File: config.mk
export PLATFORM = asap7
export DESIGN_NAME = nano_dbg_spi_master
export DESIGN_NICKNAME = d
export VERILOG_FILES = /design/src/rtl/nano_dbg_spi_pkg.sv /design/src/rtl/nano_dbg_spi_master_clkdiv.sv /design/src/rtl/nano_dbg_spi_master.sv
export SDC_FILE = /design/constraint.sdc
export NUM_CORES = 1
export LEC_CHECK = 0
export ABC_AREA = 0
export BUFFER_PORTS_ARGS = -buffer_cell BUFx2_ASAP7_75t_R
export CAP_MARGIN = 20
export CORE_MARGIN = 1.5
export CORE_UTILIZATION = 52
export CORNER = BC
export CTS_CLUSTER_DIAMETER = 5
export DETAILED_ROUTE_END_ITERATION = 12
export PLACE_DENSITY = 0.81
export SETUP_SLACK_MARGIN = 50.0
export SLEW_MARGIN = 0
export SYNTH_ARGS = -nofsm -noshare
export SYNTH_HDL_FRONTEND = slang
export SYNTH_SLANG_ARGS = --single-unit
File: constraint.sdc
# times in ps, capacitances in fF
create_clock -name i_nano_clk -period 345 [get_ports i_nano_clk]
set_input_delay 103.5 -clock i_nano_clk [delete_from_list [all_inputs] [get_ports i_nano_clk]]
set_output_delay 103.5 -clock i_nano_clk [all_outputs]
set_load 2 [all_outputs]
File: src/rtl/nano_dbg_spi_pkg.sv
// rtl/nano_dbg_spi_pkg.sv - shared FSM state type and NanoController debug-port opcodes
package nano_dbg_spi_pkg;

  typedef enum logic [2:0] {IDLE, SETUP, SHIFT, HOLD, GAP} t_spi_state;

  localparam logic [7:0] CMD_CTRL    = 8'd0;
  localparam logic [7:0] CMD_CLKEN   = 8'd32;
  localparam logic [7:0] CMD_IMEM    = 8'd48;
  localparam logic [7:0] CMD_CLUT    = 8'd96;
  localparam logic [7:0] CMD_SCHG_LO = 8'd112;
  localparam logic [7:0] CMD_SCHG_HI = 8'd113;
  localparam logic [7:0] CMD_RD_CTRL = 8'd144;

endpackage

File: src/rtl/nano_dbg_spi_master_clkdiv.sv
// rtl/nano_dbg_spi_master_clkdiv.sv - SCLK half-period divider, one tick every H cycles while running
module nano_dbg_spi_clkdiv #(
  parameter int DIV_W = 8
) (
  input  logic             clk,
  input  logic             rst_n,
  input  logic             start,
  input  logic             run,
  input  logic [DIV_W-1:0] half_period,
  output logic             tick
);

  logic [DIV_W-1:0] reload_q, reload_d;
  logic [DIV_W-1:0] cnt_q, cnt_d;

  // half_period arrives already clamped to >= 1, so H-1 never wraps
  always_comb begin
    reload_d = reload_q;
    cnt_d    = cnt_q;
    if (start) begin
      reload_d = half_period - DIV_W'(1);
      cnt_d    = half_period - DIV_W'(1);
    end else if (run) begin
      cnt_d = (cnt_q == '0) ? reload_q : cnt_q - DIV_W'(1);
    end
  end

  always_ff @(posedge clk) begin
    if (!rst_n) begin
      reload_q <= '0;
      cnt_q    <= '0;
    end else begin
      reload_q <= reload_d;
      cnt_q    <= cnt_d;
    end
  end

  assign tick = run && (cnt_q == '0);

endmodule

File: src/rtl/nano_dbg_spi_master.sv
// rtl/nano_dbg_spi_master.sv - SPI master for the NanoController debug port, one frame per request
module nano_dbg_spi_master
  import nano_dbg_spi_pkg::*;
#(
  parameter int MAX_DATA = 4,
  parameter int DIV_W    = 8,
  parameter int GAP_CYC  = 4,
  parameter int LEN_W    = $clog2(MAX_DATA + 1)
) (
  input  logic                  i_nano_clk,
  input  logic                  i_nano_rst_n,
  input  logic                  i_cmd_valid,
  output logic                  o_cmd_ready,
  input  logic [7:0]            i_cmd_byte,
  input  logic                  i_cmd_is_read,
  input  logic [LEN_W-1:0]      i_cmd_len,
  input  logic [8*MAX_DATA-1:0] i_wr_data,
  input  logic                  i_cpol,
  input  logic                  i_cpha,
  input  logic [DIV_W-1:0]      i_half_period,
  input  logic                  i_abort,
  output logic                  o_rsp_valid,
  output logic [8*MAX_DATA-1:0] o_rdata,
  output logic                  o_busy,
  output logic                  o_dbg_spi_en_n,
  output logic                  o_dbg_spi_sclk,
  output logic                  o_dbg_spi_mosi,
  input  logic                  i_dbg_spi_miso
);

  localparam int FRAME_W = 8 * (MAX_DATA + 1);
  localparam int EDGE_W  = $clog2(2 * FRAME_W);
  localparam int BIT_W   = EDGE_W - 1;
  localparam int RX_IW   = $clog2(8 * MAX_DATA);
  localparam int GAP_W   = $clog2(GAP_CYC + 1);

  t_spi_state            state_q, state_d;
  logic                  is_read_q, is_read_d;
  logic                  cpol_q, cpol_d;
  logic                  cpha_q, cpha_d;
  logic [LEN_W-1:0]      len_q, len_d;
  logic [EDGE_W-1:0]     edge_q, edge_d;
  logic [FRAME_W-1:0]    tx_q, tx_d;
  logic [8*MAX_DATA-1:0] rx_q, rx_d;
  logic [8*MAX_DATA-1:0] rdata_q, rdata_d;
  logic                  en_n_q, en_n_d;
  logic                  sclk_q, sclk_d;
  logic                  mosi_q, mosi_d;
  logic                  rsp_valid_q, rsp_valid_d;
  logic [GAP_W-1:0]      gap_q, gap_d;

  logic                  start, run, tick, sample;
  logic [DIV_W-1:0]      half_eff;
  logic [LEN_W-1:0]      len_clamped;
  logic [FRAME_W-1:0]    tx_load;
  logic [EDGE_W-1:0]     last_edge;
  logic [BIT_W-1:0]      bit_idx;
  logic [RX_IW-1:0]      rx_idx;

  assign start       = (state_q == IDLE) && i_cmd_valid;
  assign run         = (state_q == SETUP) || (state_q == SHIFT) || (state_q == HOLD);
  assign half_eff    = (i_half_period == '0) ? DIV_W'(1) : i_half_period;
  assign len_clamped = (i_cmd_len > LEN_W'(MAX_DATA)) ? LEN_W'(MAX_DATA) : i_cmd_len;
  assign last_edge   = EDGE_W'(16 * (int'(len_q) + 1) - 1);
  assign bit_idx     = edge_q[EDGE_W-1:1];
  // Data bit d lands at byte d/8, bit 7-(d%8): flipping the low three bits does that
  assign rx_idx      = RX_IW'(bit_idx - BIT_W'(8)) ^ RX_IW'(7);
  assign sample      = ~edge_q[0] ^ cpha_q;

  // Command first, then data byte 0..MAX_DATA-1; read frames shift zeros after the command
  always_comb begin
    tx_load = '0;
    tx_load[FRAME_W-1 -: 8] = i_cmd_byte;
    for (int k = 0; k < MAX_DATA; k++) begin
      tx_load[8*(MAX_DATA-1-k) +: 8] = i_cmd_is_read ? 8'h00 : i_wr_data[8*k +: 8];
    end
  end

  nano_dbg_spi_clkdiv #(.DIV_W(DIV_W)) u_clkdiv (
    .clk         (i_nano_clk),
    .rst_n       (i_nano_rst_n),
    .start       (start),
    .run         (run),
    .half_period (half_eff),
    .tick        (tick)
  );

  always_comb begin
    state_d     = state_q;
    is_read_d   = is_read_q;
    cpol_d      = cpol_q;
    cpha_d      = cpha_q;
    len_d       = len_q;
    edge_d      = edge_q;
    tx_d        = tx_q;
    rx_d        = rx_q;
    rdata_d     = rdata_q;
    en_n_d      = en_n_q;
    sclk_d      = sclk_q;
    mosi_d      = mosi_q;
    rsp_valid_d = 1'b0;
    gap_d       = gap_q;

    case (state_q)
      IDLE: begin
        if (i_cmd_valid) begin
          state_d   = SETUP;
          is_read_d = i_cmd_is_read;
          cpol_d    = i_cpol;
          cpha_d    = i_cpha;
          len_d     = len_clamped;
          edge_d    = '0;
          rx_d      = '0;
          en_n_d    = 1'b0;
          sclk_d    = i_cpol;
          mosi_d    = i_cpha ? 1'b0 : i_cmd_byte[7];
          tx_d      = i_cpha ? tx_load : (tx_load << 1);
        end
      end
      SETUP: begin
        if (tick) state_d = SHIFT;
      end
      SHIFT: begin
        if (tick) begin
          sclk_d = ~sclk_q;
          edge_d = edge_q + EDGE_W'(1);
          if (sample) begin
            if (is_read_q && (bit_idx >= BIT_W'(8))) rx_d[rx_idx] = i_dbg_spi_miso;
          end else begin
            mosi_d = (edge_q == last_edge) ? 1'b0 : tx_q[FRAME_W-1];
            tx_d   = tx_q << 1;
          end
          if (edge_q == last_edge) state_d = HOLD;
        end
      end
      HOLD: begin
        if (tick) begin
          state_d     = GAP;
          en_n_d      = 1'b1;
          mosi_d      = 1'b0;
          rsp_valid_d = 1'b1;
          gap_d       = GAP_W'(GAP_CYC - 1);
          if (is_read_q) rdata_d = rx_q;
        end
      end
      GAP: begin
        if (gap_q == '0) state_d = IDLE;
        else             gap_d   = gap_q - GAP_W'(1);
      end
      default: state_d = IDLE;
    endcase

    // Abort overrides a completion landing in the same cycle
    if (i_abort && run) begin
      state_d     = GAP;
      en_n_d      = 1'b1;
      sclk_d      = cpol_q;
      mosi_d      = 1'b0;
      rsp_valid_d = 1'b0;
      rdata_d     = rdata_q;
      gap_d       = GAP_W'(GAP_CYC - 1);
    end
  end

  always_ff @(posedge i_nano_clk) begin
    if (!i_nano_rst_n) begin
      state_q     <= IDLE;
      is_read_q   <= 1'b0;
      cpol_q      <= 1'b0;
      cpha_q      <= 1'b0;
      len_q       <= '0;
      edge_q      <= '0;
      tx_q        <= '0;
      rx_q        <= '0;
      rdata_q     <= '0;
      en_n_q      <= 1'b1;
      sclk_q      <= 1'b0;
      mosi_q      <= 1'b0;
      rsp_valid_q <= 1'b0;
      gap_q       <= '0;
    end else begin
      state_q     <= state_d;
      is_read_q   <= is_read_d;
      cpol_q      <= cpol_d;
      cpha_q      <= cpha_d;
      len_q       <= len_d;
      edge_q      <= edge_d;
      tx_q        <= tx_d;
      rx_q        <= rx_d;
      rdata_q     <= rdata_d;
      en_n_q      <= en_n_d;
      sclk_q      <= sclk_d;
      mosi_q      <= mosi_d;
      rsp_valid_q <= rsp_valid_d;
      gap_q       <= gap_d;
    end
  end

  assign o_cmd_ready    = (state_q == IDLE);
  assign o_busy         = (state_q != IDLE);
  assign o_rsp_valid    = rsp_valid_q;
  assign o_rdata        = rdata_q;
  assign o_dbg_spi_en_n = en_n_q;
  assign o_dbg_spi_sclk = sclk_q;
  assign o_dbg_spi_mosi = mosi_q;

endmodule

==> qor.csv, run 1 <==
metric,value,unit
final_layout_size_suffix_gt1_frac,0.388,
arrival,178,ps
io_buffers,96,
worstPathCellList,AND2x2 -> NAND2x2 -> INVx3 -> BUFx2,
cp_slowest_cell,DFFHQNx2,
p_comb_frac,0.351,
synth_xor_area_frac,0.0114,
tns,0,ps
p_per_area,20300,mW/mm^2
die_y,17.7,um
ys_seq_area_frac,0.371,
synthCells,948,
synthAdderAreaFrac,0,
clk-insertion-delay-late,66,ps
rsz0062_at_grt,false,
status,finished clean,
utilization,0.589,
worst_setup_path_start_kind,flop,
synth-compound-area-share,0.296,
path_clk_slew,13,ps
critPathCaptureType,output pin,
synth_top_area_frac,0.371,
finalHoldViolCount,0,
cts_tree,done,
multi_input_area,59.5,sq um
ys_ff_latch,143,
hpwl,1460,um
cts_buffers,17,
grt_pass1_vias,7527,
synth_area_leaders,"DFFHQNx1, OA211x2, AO21x1, NAND2x1, INVx1",
placed_cells,1100,
areaGrowthSynthToFinish,12.1,%
layout.nets,1073,
async_flop_share,0,
hold_path.class,flop to flop,
num_rows,54,
max_cap_viol_count,0,
setup_viol,0,
cts.path.max_buffers,2,
chipWidth,17.7,um
grt_usage,0.0805,
finalMaxSlewViolations,0,
worst_hold_slack,45.9,ps
yosys.area_share.simple,0.221,
synth.most_common_cell,DFFHQNx1,
netlist_area,112,sq um
fillers,1112,
max_freq,3550,MHz
final.period_utilization,0.817,
pwr-share-clk,0.287,
ys_warn_count,1,
synth_comb_area_leader,compound AO/OA/AOI/OAI gates,
grt_max_degree,80,
maxSlewHeadroom,0.601,
wirelength,2120,um
max_stage_delay,48,ps
synth.net_count,1007,
routedWlPerCell,1.87,um
switchingPower,841,uW
synth_area_per_cell,0.119,sq um
firstDrtPassIters,4,
seq_area,41.7,sq um
grt_pass1_wl,3440,um
critPathMaxFanout,5,
period_needed,282,ps
critPathRequiredTime,242,ps
peakVddDrop,6.84,mV
worst_slew_pin_slew,128,ps
die-area,313,sq um
fin_cells,1135,
clock-sinks,143,
vias,8198,
p_leak,85.4,nW
initial_core_util,0.525,
overflow,0,
power,2.56,mW
synth_top_area_cell,DFFHQNx1,
routed_via_density,7.22,
first_iter_violations,280,
fin_worst_skew,7.59,ps
crit_type,flop to output pin,
core_area,214,sq um
ys_types,34,
sequentialPowerShare,0.362,
switching_share,0.329,
num_antenna_cells,0,
ant_nets,0,
netlist_top_cells_count,"DFFHQNx1, INVx1, OA211x2",
cts_hold_buf,0,
p_int,1.72,mW
root_buffer,BUFx4,
drc_errors,0,
pin_count,97,
place_congestion,0.529,
cts_max_level,4,
synth-main-ff-cell,DFFHQNx1,
## routing by layer
metal | global-route usage | wire length (um) | vias to the layer above
M3 | 0.161 | 1040 | 440
M7 | 0 | 0 | -
M5 | 0.0263 | 71 | 2
M1 | - | - | 3371
M4 | 0.0271 | 182 | 79
M2 | 0.179 | 814 | 4306
M6 | 0 | 5 | 0
## power groups by stage
stage	Combinational (mW)	Clock (mW)	Sequential, mW
3_3_place_gp	0.873	0	0.949
2_1_floorplan	0.812	0	0.936
5_1_grt	0.941	0.759	0.933
3_5_place_dp	0.881	0	0.948
6_report	0.898	0.733	0.927
4_1_cts	0.888	0.737	0.928
## repair_timing
action,4_1_cts,5_1_grt
endpoints found under the setup margin,1,1
resized for setup,1,1
cloned,0,0
setup buffers,1,2
hold endpoints to repair,0,0
## state kept, by name, summed over array words and instances, names as in the netlist
signal / count
edge_q: 7
o_dbg_spi_sclk: 1
len_q: 3
u_clkdiv.cnt_q: 8
o_dbg_spi_en_n: 1
state_q: 3
u_clkdiv.reload_q: 8
cpol_q: 1
is_read_q: 1
o_rsp_valid: 1
gap_q: 3
o_rdata: 32
o_dbg_spi_mosi: 1
tx_q: 40
cpha_q: 1
rx_q: 32
## kinds of logic after synthesis
group,after synthesis
AND/OR/NAND/NOR,273
flip-flops,143
XOR/XNOR,8
AO/OA/AOI/OAI,317
buffers and inverters,207
## cell usage in the layout, fill, tap and decap left out, types with 4 or more instances in the layout
cell        n
DFFHQNx1  141
INVx1     140
OA211x2   128
AO21x1    111
NAND2x1   101
BUFx2      96
AND2x2     50
OA21x2     49
AND3x1     43
OR3x1      21
NOR2x1     19
AND4x1     16
BUFx10     16
AOI21x1    12
OR2x2       9
BUFx3       9
BUFx6f      8
AO32x1      6
OR4x1       5
INVx3       4
XOR2x2      4
XNOR2x2     4
## area by class of cell
type / instances / share of cell area
multi-input combinational: 598 / 0.472
sequential: 143 / 0.331
timing repair buffer: 113 / 0.0710
inverter: 141 / 0.0492
clock buffer: 22 / 0.0408
tap: 108 / 0.0250
clock inverter: 10 / 0.0111
## per-stage QoR
stage,area [sq um],setup slack (ps)
after global placement,119,64.1
after detailed placement,119,62.0
final,126,63.1
after global routing,126,55.5
after floorplan,112,103
after CTS,126,51.3
## critical path: cells and delay by family, from the launching register on
kind          cells  cell delay (ps)
buf+inv           2               27
flops             1               48
simple gates      2               40
## path summary, 6_finish.rpt
kind	from	end	slack, ps	cells past startpoint
setup / recovery	state_q[0]$_SDFFE_PP0P_	o_cmd_ready	63	4
hold / removal	gap_q[2]$_SDFFE_PP0P_	gap_q[2]$_SDFFE_PP0P_	46	2
hold reg to reg	gap_q[2]$_SDFFE_PP0P_	gap_q[2]$_SDFFE_PP0P_	46	2
setup reg to reg	u_clkdiv.cnt_q[1]$_SDFFE_PN0P_	tx_q[36]$_SDFFE_PN0P_	79	6
No activity file was read; power rests on OpenSTA's default activity.
==> run 2: changes to the inputs <==
clock period = 290 ps   (was 345 ps; I/O delays follow)
==> run 2 against run 1 <==
Effect of this change:
- final cell count increased by 1.7%
- count of clock-buffer cells in the layout decreased by 4
- largest power group is now combinational logic
- total power is 19% higher
- sequential cell count stayed put
- combinational power up 27%
==> qor.csv, run 2 (synthesis results as in run 1) <==
metric,value,unit
die-area,313,sq um
overflow,0,
vias,8380,
clock-sinks,143,
final_layout_size_suffix_gt1_frac,0.402,
drc_errors,0,
finalMaxSlewViolations,0,
regMostFlops,tx_q,
path_clk_slew,13,ps
areaGrowthSynthToFinish,14.3,%
cp.depth,4,
layout.nets,1092,
root_buffer,BUFx4,
finalHoldViolCount,0,
tns,0,ps
reg2reg_depth,6,
chipWidth,17.7,um
cts_tree,done,
firstDrtPassIters,4,
worstPathCellList,AND2x4 -> NAND2x2 -> INVx3 -> BUFx6f,
max_stage_delay,44,ps
peakVddDrop,7.24,mV
worst-path-buf-inv,2,
cts_buffers,17,
grt_max_degree,78,
cts_max_level,4,
setup_viol,0,
pin_count,97,
crit_type,flop to output pin,
clk-insertion-delay-late,63,ps
crit_family,flip-flops,
arrival,157,ps
rsz0062_at_grt,true,
final.period_utilization,0.840,
cts.path.max_buffers,2,
place_congestion,0.541,
grt_usage,0.0803,
core_area,214,sq um
io_buffers,96,
routed_via_density,7.26,
worst_slew_pin_slew,117,ps
first_iter_violations,244,
fin_worst_skew,4.28,ps
die_y,17.7,um
cts_hold_buf,0,
period_needed,244,ps
ant_nets,0,
hold_path.class,input port to flop,
wirelength,2160,um
placed_cells,1108,
critPathCaptureType,output pin,
critPathRequiredTime,203,ps
status,finished clean,
final_common_cell,INVx1,
routedWlPerCell,1.87,um
hold_depth,2,
fillers,1140,
maxSlewHeadroom,0.633,
num_antenna_cells,0,
fin_cells,1154,
grt_pass1_vias,7474,
max_cap_viol_count,0,
max_freq,4110,MHz
critPathMaxFanout,2,
p_per_area,23600,mW/mm^2
largest_register_ffs,40,
worst_setup_path_start_kind,flop,
num_rows,54,
grt_pass1_wl,3440,um
power,3.03,mW
initial_core_util,0.525,
p_leak,86.9,nW
final_cell_mix,"INVx1, DFFHQNx1, OA211x2, AO21x1, NAND2x1",
hpwl,1470,um
cp_slowest_cell,DFFHQNx2,
-- run 2: changes by cell type in the layout (fill, tap and decap cells not counted), sizes merged --
cell     before  now
BUF         135  149
CKINVDC       2    7
INV         149  148
OAI22         2    3
-- run 2: cell type report --
cell class                      count  area, sq um  area share
Sequential cell                   143         41.8       0.325
Tap cell                          108         3.15      0.0245
Clock buffer                       18         3.81      0.0296
Clock inverter                     14         3.12      0.0243
Inverter                          141         6.20      0.0482
Multi-Input combinational cell    599         59.7       0.465
Timing Repair Buffer              131         10.7      0.0835
-- run 2: where the power goes --
group	internal [mW]	total (mW)	switching (mW)	leakage (nW)
Combinational	0.565	1.14	0.575	58.4
Clock	0.417	0.792	0.375	5.04
Sequential	0.986	1.10	0.114	23.5
Total	1.97	3.03	1.06	86.9
-- run 2: stage by stage --
step,utilization,hold WS [ps],cell area [sq um],setup WS (ps)
after floorplan,-,43.6,112,64.8
after global placement,0.560,44.4,120,38.4
after detailed placement,0.560,45.0,120,36.5
after CTS,0.594,43.5,127,45.2
after global routing,0.600,42.8,128,41.8
final,0.600,45.2,128,46.5
-- run 2: repair_timing --
| item | 4_1_cts | 5_1_grt |
|---|---|---|
| setup endpoints to repair | 40 | 56 |
| gates cloned | 0 | 4 |
| gates resized for setup | 4 | 9 |
| pin swaps | 1 | 4 |
| setup buffers | 4 | 6 |
-- run 2: layer usage --
layer  share of wire  up-vias  wire (um)  GRT usage
M4             0.096       73        207     0.0277
M3              0.48      484       1040      0.155
M7                 0        -          0          0
M6                 0        0          0          0
M1                 -     3412          -          -
M2              0.39     4411        839      0.186
M5             0.035        0         76     0.0245
-- run 2: worst paths after layout --
| kind | from | endpoint | slack, ps |
|---|---|---|---|
| max | state_q[0]$_SDFFE_PP0P_ | o_cmd_ready | 46 |
| max reg2reg | u_clkdiv.cnt_q[1]$_SDFFE_PN0P_ | tx_q[37]$_SDFFE_PN0P_ | 53 |
| min reg2reg | gap_q[2]$_SDFFE_PP0P_ | gap_q[2]$_SDFFE_PP0P_ | 45 |
| min | i_cmd_len[2] | len_q[2]$_SDFFE_PN0P_ | 45 |
==> run 3: changes to the inputs <==
ABC_AREA = 1   (was 0)
PLACE_DENSITY = 0.83   (was 0.81)
clock period = 205 ps   (was 290 ps; I/O delays follow)
==> run 3 against run 2 <==
Effect of this change:
- the flow now finishes with violations (setup timing)
- cell area increased by 32%
- via count up 18%
- clock skew down 0.056 ps
- synthesized cell count is 16% higher
- final cell count rose by 24%
- combinational power grew to 3.0 times the previous value
- worst hold slack got worse by 30 ps
- critical endpoint is now o_busy
==> qor.csv, run 3 <==
metric,value,unit
ys_seq_area_frac,0.322,
worstPathCellList,AND3x4 -> BUFx12f -> INVx5 -> BUFx6f,
clock-sinks,143,
cts_max_level,4,
synth_comb_area_leader,simple AND/OR/NAND/NOR gates,
synth.most_common_cell,NOR2x1,
vias,9918,
worst_hold_slack,15.1,ps
clk-insertion-delay-late,63,ps
final_common_cell,NOR2x1,
die-area,353,sq um
ys_ff_latch,143,
period_needed,228,ps
post_dp_cell_area,148,sq um
firstDrtPassIters,4,
routedWlPerCell,2.02,um
netlist_top_cells_count,"NOR2x1, DFFHQNx1, AO21x1",
crit_family,flip-flops,
areaGrowthSynthToFinish,30.8,%
synthCells,1098,
largest_register_ffs,40,
cts_buffers,17,
synth-main-ff-cell,DFFHQNx1,
p_per_area,38500,mW/mm^2
initial_core_util,0.535,
wirelength,2900,um
cts.path.max_buffers,2,
finalMaxSlewViolations,0,
ys_types,33,
drc_errors,0,
final_layout_size_suffix_gt1_frac,0.386,
final_cell_area,169,sq um
status,finished with violations,
num_rows,57,
route.layer.m2.wl,983,um
wl_m4,225,um
path_clk_slew,13,ps
maxSlewHeadroom,0.815,
p_int,4.18,mW
grt_pass1_wl,4420,um
max_freq,4380,MHz
p_comb_frac,0.532,
final_cell_mix,"NOR2x1, DFFHQNx1, AO21x1, BUFx3, INVx1",
grt_pass1_vias,9368,
num_antenna_cells,0,
synth_top_area_frac,0.322,
switching_share,0.359,
cts_tree,done,
ys_warn_count,1,
async_flop_share,0,
synth_top_area_cell,DFFHQNx1,
netlist_area,129,sq um
p_leak,122,nW
synth-compound-area-share,0.252,
arrival,167,ps
pwr-share-clk,0.214,
synth_area_leaders,"DFFHQNx1, NOR2x1, AO21x1, OAI21x1, AOI21x1",
die_y,18.8,um
wl_m3,1590,um
final.period_utilization,1.11,
io_buffers,96,
rsz0062_at_grt,true,
yosys.area_share.simple,0.321,
core_area,242,sq um
first_iter_violations,220,
synth_area_per_cell,0.118,sq um
synthAdderAreaFrac,0,
hpwl,1780,um
critPathRequiredTime,144,ps
hold_path.class,input port to flop,
finalWorstSetupSlack,-23.4,ps
place_congestion,0.545,
routed_via_density,6.92,
critPathCaptureType,output pin,
worst-path-buf-inv,3,
crit_type,flop to output pin,
root_buffer,BUFx4,
synth.net_count,1157,
worst_slew_pin_slew,59.3,ps
switchingPower,2.34,mW
grt_usage,0.0956,
critPathMaxFanout,5,
worst_setup_path_start_kind,flop,
finalHoldViolCount,0,
overflow,0,
max_stage_delay,46,ps
regMostFlops,tx_q,
violations,setup timing,
peakVddDrop,12.8,mV
synth_xor_area_frac,0.0173,
ant_nets,0,
fin_worst_skew,4.22,ps
layout.nets,1366,
cts_hold_buf,0,
max_cap_viol_count,0,
grt_max_degree,49,
setup_viol,111,
pin_count,97,
chipWidth,18.8,um
cp_slowest_cell,DFFHQNx2,
sequentialPowerShare,0.255,
[run 3: cell count changes after synthesis, moves of 29 or more]
cell	before	now
NAND2x1	101	41
AND3x1	43	72
OA21x2	49	13
NOR2x1	19	194
AND2x2	50	82
AOI21x1	12	69
OA211x2	128	2
NAND3x1	2	36
OAI21x1	3	92
[run 3: area by class of cell]
| cell class | count | area, sq um |
|---|---|---|
| clock buffers | 27 | 6.49 |
| repair buffers | 265 | 28.3 |
| inverters | 114 | 5.41 |
| multi-input cells | 766 | 83.5 |
| well taps | 114 | 3.32 |
| fillers | 999 | 72.6 |
| flip-flops and latches | 143 | 41.8 |
| clock inverters | 5 | 0.481 |
[run 3: per-layer routing]
layer | global-route usage | vias to the layer above | part of all wire
M6 | 0 | 0 | 0
M2 | 0.198 | 5326 | 0.34
M3 | 0.217 | 536 | 0.55
M4 | 0.0229 | 97 | 0.078
M5 | 0.0222 | 0 | 0.032
M1 | - | 3959 | -
M7 | 0 | - | 0
[run 3: worst reg2reg max path, stage delays in order (launching register included)]
cell,delay [ps]
DFFHQNx2,46
AND3x4,27
BUFx3,15
BUFx3,14
NAND2x2,8
AND2x4,18
NAND2x2,11
INVx4,13
BUFx6f,15
NAND2x2,11
BUFx6f,16
AND2x2,16
NOR2x1,9
[run 3: final timing paths]
path,startpoint,endpoint,slack [ps],cells after the start
max,state_q[0]$_SDFFE_PP0P_,o_busy,-23,4
min,i_cmd_len[1],len_q[1]$_SDFFE_PN0P_,15,2
max reg2reg,state_q[0]$_SDFFE_PP0P_,tx_q[7]$_SDFFE_PN0P_,-23,12
min reg2reg,cpha_q$_SDFFE_PN0P_,cpha_q$_SDFFE_PN0P_,39,1
[run 3: cells by family after synthesis]
kind of cell	Yosys count
simple gates	437
xor+xnor	14
flops	143
compound gates	312
buf+inv	192
[run 3: metrics by stage]
| stage | setup TNS, ps | util | total power [mW] | cells | worst slack [ps] |
|---|---|---|---|---|---|
| 6_report | -1419 | 0.700 | 6.52 | 1434 | -23.4 |
| 5_1_grt | -1902 | 0.700 | 6.66 | 1434 | -27.5 |
| 4_1_cts | -548 | 0.682 | 6.19 | 1404 | -19.8 |
| 3_5_place_dp | -1134 | 0.610 | 4.19 | 1323 | -19.7 |
| 3_3_place_gp | -999 | 0.610 | 4.16 | 1323 | -18.4 |
| 2_1_floorplan | -1476 | - | 3.85 | 1098 | -23.6 |
[run 3: timing repair]
item                                    in CTS  in global routing
endpoints found under the setup margin     181                179
pin swaps                                   23                137
setup buffers                               31                 30
gates resized for setup                    169                 38
gates cloned                                18                  0
[run 3: power groups by stage]
stage	Sequential (mW)	Combinational (mW)	Clock, mW
2_1_floorplan	1.67	2.19	0
3_3_place_gp	1.68	2.48	0
3_5_place_dp	1.68	2.51	0
4_1_cts	1.65	3.15	1.39
5_1_grt	1.67	3.56	1.43
6_report	1.66	3.47	1.39
